[src/rtl/irq_ctrl.sv]
// Memory-mapped interrupt controller: per-source and global masking, fixed lowest-index priority,
// single outstanding request tracked through a CPU acknowledge / EOI handshake.
module irq_ctrl #(
    parameter int unsigned NSRC = 4
) (
    input  logic            clk,
    input  logic            rst,
    input  logic            sel,
    input  logic            we,
    input  logic            re,
    input  logic [1:0]      addr,
    input  logic [15:0]     wdata,
    output logic [15:0]     rdata,
    output logic            rdy,
    input  logic [NSRC-1:0] src_irq,
    output logic            cpu_irq,
    input  logic            cpu_ack,
    output logic [2:0]      cpu_vec
);

    localparam logic [1:0] ADDR_IE   = 2'd0;
    localparam logic [1:0] ADDR_GCR  = 2'd1;
    localparam logic [1:0] ADDR_STAT = 2'd2;
    localparam logic [1:0] ADDR_EOI  = 2'd3;

    typedef enum logic [1:0] {
        StIdle = 2'b00,
        StReq  = 2'b01,
        StSvc  = 2'b10
    } state_e;

    state_e          state_q;
    logic [NSRC-1:0] ie_q;
    logic [NSRC-1:0] pend_q;
    logic            gie_q;
    logic [2:0]      cur_q;
    logic            cpu_irq_q;

    logic            bus_wr;
    logic            eoi_wr;
    logic [2:0]      win;
    logic [7:0]      pend_ext;
    logic            cur_pend;
    logic            unused_wdata;

    assign bus_wr       = sel & we;
    assign eoi_wr       = bus_wr && (addr == ADDR_EOI);
    assign rdy          = sel;
    assign cpu_irq      = cpu_irq_q;
    assign cpu_vec      = cur_q;
    assign unused_wdata = ^wdata;

    // Zero-extend so the 3-bit vector can index pend regardless of NSRC.
    assign pend_ext = 8'(pend_q);
    assign cur_pend = pend_ext[cur_q];

    // Lowest set index wins: scan downward so the last hit is the smallest index.
    always_comb begin
        win = 3'd0;
        for (int i = int'(NSRC) - 1; i >= 0; i--) begin
            if (pend_q[i]) begin
                win = 3'(i);
            end
        end
    end

    always_comb begin
        rdata = '0;
        if (sel && re) begin
            case (addr)
                ADDR_IE:   rdata[NSRC-1:0] = ie_q;
                ADDR_GCR:  rdata[0] = gie_q;
                ADDR_STAT: begin
                    rdata[NSRC-1:0] = pend_q;
                    rdata[10:8]     = cur_q;
                    rdata[13:12]    = state_q;
                end
                default:   rdata = '0;
            endcase
        end
    end

    // Mask registers and pending capture; pend uses the pre-write IE value.
    always_ff @(posedge clk) begin
        if (rst) begin
            ie_q   <= '0;
            gie_q  <= 1'b0;
            pend_q <= '0;
        end else begin
            pend_q <= src_irq & ie_q;
            if (bus_wr && (addr == ADDR_IE)) begin
                ie_q <= wdata[NSRC-1:0];
            end
            if (bus_wr && (addr == ADDR_GCR)) begin
                gie_q <= wdata[0];
            end
        end
    end

    always_ff @(posedge clk) begin
        if (rst) begin
            state_q   <= StIdle;
            cur_q     <= 3'd0;
            cpu_irq_q <= 1'b0;
        end else begin
            case (state_q)
                StIdle: begin
                    if (gie_q && (|pend_q)) begin
                        state_q   <= StReq;
                        cur_q     <= win;
                        cpu_irq_q <= 1'b1;
                    end
                end
                StReq: begin
                    // Acknowledge takes precedence over a withdrawn or masked request.
                    if (cpu_ack) begin
                        state_q   <= StSvc;
                        cpu_irq_q <= 1'b0;
                    end else if (!gie_q || !cur_pend) begin
                        state_q   <= StIdle;
                        cpu_irq_q <= 1'b0;
                    end
                end
                StSvc: begin
                    if (eoi_wr) begin
                        state_q <= StIdle;
                    end
                end
                default: begin
                    state_q   <= StIdle;
                    cpu_irq_q <= 1'b0;
                end
            endcase
        end
    end

endmodule

[config.mk]
export PLATFORM = ihp-sg13g2
export DESIGN_NAME = irq_ctrl
export DESIGN_NICKNAME = d
export VERILOG_FILES = /design/src/rtl/irq_ctrl.sv
export SDC_FILE = /design/constraint.sdc
export NUM_CORES = 1
export LEC_CHECK = 0
export BUFFER_PORTS_ARGS = -buffer_cell sg13g2_buf_2
export CAP_MARGIN = 10
export CORE_AREA = 17 17 80 83
export CTS_CLUSTER_DIAMETER = 150
export DETAILED_ROUTE_END_ITERATION = 12
export DIE_AREA = 0 0 97 100
export PLACE_DENSITY = 0.73
export SLEW_MARGIN = 10
export SYNTH_ARGS = -nofsm -noshare
export SYNTH_HDL_FRONTEND = slang
export SYNTH_SLANG_ARGS = --single-unit
[constraint.sdc]
create_clock -name clk -period 0.8 [get_ports clk]
set_input_delay 0.12 -clock clk [delete_from_list [all_inputs] [get_ports clk]]
set_output_delay 0.12 -clock clk [all_outputs]
set_load 0.005 [all_outputs]
# Word level (Yosys, flattened, before mapping)
# Index checks and enable logic that the tools add are counted.
dict set report totals {
  regBits 15
  in_bits 28
  wordCells 52
}
dict set report op_classes {
  order_cmp 1
  n_bitwise 3
  mux 20
  n_reduce_logical 14
  n_eq_ne 8
}
# op count
set op_table {}
lappend op_table {{14-bit two-way mux} 1}
lappend op_table {{2-bit two-way mux} 6}
lappend op_table {{3-bit two-way mux} 4}
lappend op_table {{2-bit == test (second input constant)} 3}
lappend op_table {{1-bit case mux with 3 select lines} 2}
lappend op_table {{2-bit case mux with 3 select lines} 1}
lappend op_table {{3-bit case mux with 2 select lines} 1}
lappend op_table {{3-bit AND reduction} 2}
lappend op_table {{1-bit logical AND} 5}
lappend op_table {{4-bit bitwise AND} 1}
lappend op_table {{2-bit by 1-bit == test with 1-bit output (second input constant)} 2}
lappend op_table {{2-bit zero test} 2}
lappend op_table {{3-bit by 4-bit < comparator with 1-bit output (second input constant)} 1}
lappend op_table {{1-bit two-way mux} 4}
lappend op_table {{2-bit != test (second input constant)} 2}
lappend op_table {{4-bit OR reduction} 1}
lappend op_table {{1-bit binary-select mux with 3-bit select} 1}
lappend op_table {{3-bit != test (second input constant)} 1}
lappend op_table {{1-bit zero test} 2}
lappend op_table {{2-bit AND reduction} 1}
lappend op_table {{1-bit bitwise AND} 1}
lappend op_table {{1-bit logical OR} 1}
lappend op_table {{1-bit inverter} 1}

# Depth between registers and ports, before layout
# Gate-level depths: netlist of the first run.
dict set report depth {
  depth_word 7
  mapped_depth 4
  depth_no_buf 3
}

# Worst setup path before layout of the first run
# No wires, ideal clock.
dict set report synth_path {
  kind {reg-to-reg}
  from {reg cur_q[0] (netlist: cpu_vec[0])}
  to {reg cpu_irq_q (netlist: cpu_irq)}
  setup_time_ns 0.124
  arrival_time_ns 0.587
  setup_slack_ns 0.089
  stages_incl_launch_ff 4
  path_buffers 0
  path_cell_list {dfrbpq_1 -> mux2_1 -> a221oi_1 -> nor3_1}
}
dict set report synth_between {
  elab_chain_len 6
}
# item line
set synth_rtl {}
lappend synth_rtl {{start, declared} 36} ;# logic [2:0] cur_q;
lappend synth_rtl {{start signal, assigned} 110} ;# cur_q <= win;
lappend synth_rtl {{1-bit binary-select mux with 3-bit select} 55} ;# assign cur_pend = pend_ext[cur_q];
lappend synth_rtl {{1-bit two-way mux (implied by the code)} 55}
lappend synth_rtl {{1-bit zero test} 119} ;# end else if (!gie_q || !cur_pend) begin
lappend synth_rtl {{1-bit logical OR} 119}
lappend synth_rtl {{3-bit != test (no line)} n/a}
lappend synth_rtl {{3-bit AND reduction (no line)} n/a}
lappend synth_rtl {{end signal, assigned} 118} ;# cpu_irq_q <= 1'b0;
lappend synth_rtl {{end signal, assigned} 121} ;# cpu_irq_q <= 1'b0;
lappend synth_rtl {{end signal, assigned} 131} ;# cpu_irq_q <= 1'b0;
lappend synth_rtl {{end, declared} 37} ;# logic cpu_irq_q;
# Every way passes these cells. The select of a mux whose other input is x is not followed.
# A chain may end at the register's enable or synchronous reset.

# Final worst setup path of the first run
dict set report layout_path {
  from {reg ie_q[0]}
  to {out rdata[0]}
}
dict set report layout_between {
  elab_chain_len 2
}
# item line
set layout_rtl {}
lappend layout_rtl {{start, declared} 33} ;# logic [NSRC-1:0] ie_q;
lappend layout_rtl {{start signal, assigned} 92} ;# ie_q <= wdata[NSRC-1:0];
lappend layout_rtl {{1-bit case mux with 3 select lines} 70} ;# case (addr)
lappend layout_rtl {{14-bit two-way mux} 69} ;# if (sel && re) begin
lappend layout_rtl {{end, declared} 13} ;# output logic [15:0] rdata,
# Every way passes these cells.

==> metrics, run 1 <==
outcome complete, but fails checks; failing checks setup timing; Core ar. approximately 3800 um2; worst path cell trace mux2_2, a22oi_1, nor2_1, buf_2; drt pass-1 iters 4; Nets 190; Slew @ Worst Pin approximately 150 ps; Clock Skew 11.2 ps; clk root buf buf_2; RSZ-0062 raised after global routing yes; DP Wirelength ~2.6 mm; CTS H-Tree Depth 1; io pins 49; P_leak around 120 nW; Unique masters post-synth 27; Die X about 97 um; number of buffers inserted by port buffering 27; die height 100 um; crit-path max FO 2; TritonCTS clock tree built; final WL ~3.5 mm; fmax 1190 MHz; Worst-path clk slew ~80 ps; CP Capture Type primary output; largest net degree at the start of global routing 9; post-synthesis compound-gate area fraction 0.157; Global Route Usage Sum 0.0497; pins over their fanout limit 0; total CTS buffers 3; Hold WC Path Type in -> reg; Final GP Congestion around 0.52; type of origin of the critical path flop; Max Slew Vio Count 0; WL Metal3 1.56 mm; tap cells 0; commonest non-fill, non-tap cell in the layout buf_2; Post-DP Area ~1900 um2; Mean Syn Cell Area about 15 um2; remaining global-route overflow 0; Avg WL per Cell approximately 22 um; critical path's largest stage delay 210 ps; initial core utilization 0.409; WP buf/inv 1; Seq/Total Area, Yosys 0.444; Cell Area, Synth 1540 um2; setup violators final 2; drt drc 0; CTS sink count 14; initial drt markers 65; layout cell share with drive strength beyond 1 0.325; Hold Fails Final Rpt 0; initial antenna violation count 0; die footprint around 9700 um2; Max clock buf depth 2; largest family of logic cells by synthesized area simple AND/OR/NAND/NOR gates; Power Density 619 nW/um2; period utilization 1.05; post-synthesis xor/xnor area fraction 0; hold_buf cts 0; ANT cells 0; synth-to-layout area growth 32.4%; Mapped Cells roughly 110; most frequent cells in the layout buf_2, tiehi, buf_1; Synth Warn # 1; Yosys reg bits 14; Avg Vias per Cell roughly 5.5; vias in the first global route about 840; Max Cap Viol 0; Setup WS post-layout -38.1 ps; worst setup path class reg -> out; site row count 16; CP arrival ~720 ps; Simple-Gate Fraction of Synth Area 0.259; wire length on Metal2 around 1.8 mm; slowest CP cell dfrbpq_2; Critical Path RT 680 ps; slew margin rel. 0.941; multiplexer share of the synthesized area 0.0364; cell area after layout roughly 2000 um2; Top delay family on crit path flip-flops; Metal4 Wirelength ~87 um; Final ANT Viol Nets 0; Core Util, Final 0.542; Final Critical Period about 840 ps; first-pass GRT wire length 5.15 mm; worst vdd ir ~5.1 mV; Skew-Pair Late Insertion Delay 180 ps; detailed-route via count 880
[layer usage]
metal   track usage  share of wire  vias up
Metal5            0              0        -
Metal1            -              -      460
Metal2        0.131           0.53      401
Metal3       0.0763           0.45       19
Metal4            0          0.025        0
[report_power, final]
| part | internal, mW | switching, mW | total [mW] |
|---|---|---|---|
| logic | 0.0388 | 0.0617 | 0.101 |
| registers | 0.946 | 0.00311 | 0.949 |
| clock network | 0.0758 | 0.140 | 0.215 |
[synthesized netlist by cell type, drive strengths merged]
cell,n,area share
a21oi,10,0.059
nor2,4,0.019
nor3,5,0.029
a221oi,3,0.028
mux2,3,0.036
nor2b,4,0.026
nand2,8,0.038
nand3b,1,0.0082
a22oi,3,0.021
a21o,1,0.0082
o21ai,7,0.041
nand3,8,0.047
tiehi,1,0.0047
nand4,2,0.014
or4,1,0.0094
buf,12,0.068
dfrbpq,14,0.44
inv,7,0.026
and2,2,0.012
and3,4,0.033
tielo,1,0.0047
or2,4,0.024
[metrics by stage]
| step | setup WS, ps | hold slack [ps] | setup TNS (ps) | cells | power (mW) |
|---|---|---|---|---|---|
| 3_5_place_dp | 40.9 | 285 | 0 | 145 | 1.06 |
| 2_1_floorplan | 88.7 | 216 | 0 | 126 | 1.03 |
| 5_1_grt | -107 | 60.2 | -543 | 160 | 1.31 |
| 4_1_cts | -44.2 | 82.0 | -88.3 | 151 | 1.26 |
| 3_3_place_gp | 47.4 | 281 | 0 | 145 | 1.06 |
| 6_report | -38.1 | 86.0 | -39.0 | 160 | 1.27 |
[worst reg2reg max path: stages (launching register included)]
cell and delay, ps:
dfrbpq_1 250, or4_1 140, nand3_1 90, a221oi_1 160
[path summary, 6_finish.rpt]
check,slack (ps),cells past startpoint,from,to
worst min-delay path,90,2,src_irq[0],pend_q[0]
worst max register to register,0,3,pend_q[1],cpu_vec[1]
worst max-delay path,-40,4,ie_q[0],rdata[0]
worst min register to register,310,1,ie_q[2],pend_q[2]
[layout make-up]
cell class | instances | area [um2]
Clock buffer | 3 | 27.2
Fill cell | 231 | 1730
Inverter | 7 | 50.8
Multi-Input combinational cell | 70 | 713
Sequential cell | 14 | 706
Tie cell | 23 | 167
Timing Repair Buffer | 43 | 381
[logic make-up after synthesis]
family	count (synthesis)
AOI/OAI and AO/OA	24
DFF	14
other	2
and+or+nand+nor	43
muxes	3
buffers and inverters	19
[state kept, by name, indices dropped and copies added, names as in the netlist]
| register | flops |
|---|---|
| state_q | 2 |
| ie_q | 4 |
| cpu_irq | 1 |
| cpu_vec | 2 |
| gie_q | 1 |
| pend_q | 4 |
[timing repair]
| item | CTS | global route |
|---|---|---|
| setup buffers | 3 | 9 |
| pin swaps | 2 | 5 |
| endpoints found under the setup margin | 4 | 11 |
| gates resized for setup | 5 | 16 |
(Power assumes the default switching activity.)
==> run 2, diff against run 1 <==
--- a/config.mk
+++ b/config.mk
@@ -12,7 +12,7 @@
 export DETAILED_ROUTE_END_ITERATION = 12
 export DIE_AREA = 0 0 97 100
 export PLACE_DENSITY = 0.73
-export SLEW_MARGIN = 10
+export SKIP_CTS_REPAIR_TIMING = 1
 export SYNTH_ARGS = -nofsm -noshare
 export SYNTH_HDL_FRONTEND = slang
 export SYNTH_SLANG_ARGS = --single-unit
==> metrics, run 2 (synthesized netlist as in run 1, its figures left out) <==
outcome complete, but fails checks; failing checks setup timing; worst vdd ir about 4.8 mV; WL Metal3 1.53 mm; number of buffers inserted by port buffering 27; pins over their fanout limit 0; Skew-Pair Late Insertion Delay 180 ps; worst slack, placed roughly 41 ps; slew margin rel. 0.937; total CTS buffers 3; setup violators final 3; Worst Hold Slack between 80 and 90 ps; Setup TNS Final -153 ps; CP Capture Type flop; initial core utilization 0.409; crit-path max FO 3; first-pass GRT wire length 5.04 mm; io pins 49; drt pass-1 iters 4; Hold WC Path Type in -> reg; die height 100 um; worst path cell trace buf_1, buf_1, buf_1, buf_1, buf_1, buf_1, buf_1, and3_1; period utilization 1.12; Max clock buf depth 2; Max Cap Viol 0; Nets around 190; clk root buf buf_2; initial antenna violation count 0; commonest non-fill, non-tap cell in the layout buf_2; layout cell share with drive strength beyond 1 0.329; non-filler instance count after layout approximately 160; Avg WL per Cell around 21 um; TritonCTS clock tree built; largest net degree at the start of global routing 9; Final Critical Period slightly below 900 ps; CP arrival 970 ps; Hold Fails Final Rpt 0; Slew @ Worst Pin roughly 160 ps; Worst-path clk slew around 90 ps; die footprint roughly 9700 um2; slowest CP cell dfrbpq_2; CTS sink count 14; worst setup path class reg -> reg; Clock Skew roughly 14 ps; Final GP Congestion between 0.5 and 0.6; Metal4 Wirelength ~110 um; detailed-route via count 862; P_leak 115 nW; Global Route Usage Sum 0.0488; type of origin of the critical path flop; tap cells 0; Setup WS post-layout -94.8 ps; Placed Instances ~150; RSZ-0062 raised after global routing yes; Final ANT Viol Nets 0; layout filler cell count 229; cell mode on critical path buf_1; fmax 1120 MHz; DP Wirelength approximately 2.6 mm; Top Registers ie_q (4), pend_q (4); final WL approximately 3.4 mm; cell area after layout 2060 um2; site row count 16; critical path's largest stage delay roughly 230 ps; Max Slew Vio Count 0; wire length on Metal2 between 1.5 and 2 mm; Post-DP Area between 1500 and 2000 um2; Die X ~97 um; initial drt markers 107; most frequent cells in the layout buf_2, tiehi, buf_1; drt drc 0; Core Util, Final 0.545; Critical Path RT about 870 ps; Core ar. 3770 um2; CTS H-Tree Depth 1; ANT cells 0; remaining global-route overflow 0; Avg Vias per Cell ~5.4; total power roughly 1.3 mW; Power Density about 600 nW/um2; vias in the first global route between 800 and 900; synth-to-layout area growth 33.1%
-- run 2: worst max-delay path: cells and delay by family (launching register included) --
family	cells	cell delay, ps
flip-flops	1	230
buffers and inverters	7	450
AND/OR/NAND/NOR	1	100
-- run 2: path summary, 6_finish.rpt --
kind | startpoint | end | slack [ps] | depth (start not counted)
hold reg to reg | ie_q[2] | pend_q[2] | 310 | 1
setup reg to reg | ie_q[0] | pend_q[0] | -90 | 8
hold / removal | src_irq[0] | pend_q[0] | 90 | 2
setup / recovery | ie_q[0] | pend_q[0] | -90 | 8
-- run 2: layout make-up --
| type | count | area [um2] | area share |
|---|---|---|---|
| multi-input cells | 70 | 720 | 0.350 |
| flip-flops and latches | 14 | 706 | 0.343 |
| repair buffers | 44 | 388 | 0.189 |
| tie cells | 23 | 167 | 0.0812 |
| inverters | 7 | 47.2 | 0.0229 |
| clock buffers | 3 | 27.2 | 0.0132 |
-- run 2: routing by layer --
layer | global-route usage | share of wire | vias up
Metal1 | - | - | 461
Metal2 | 0.127 | 0.52 | 382
Metal3 | 0.0756 | 0.45 | 19
Metal4 | 0 | 0.031 | 0
Metal5 | 0 | 0 | -
-- run 2: power by group --
| part | switching (mW) | total, mW | internal (mW) |
|---|---|---|---|
| registers | 0.00337 | 0.950 | 0.946 |
| logic | 0.0618 | 0.102 | 0.0399 |
| clock network | 0.138 | 0.213 | 0.0757 |
| total | 0.203 | 1.26 | 1.06 |
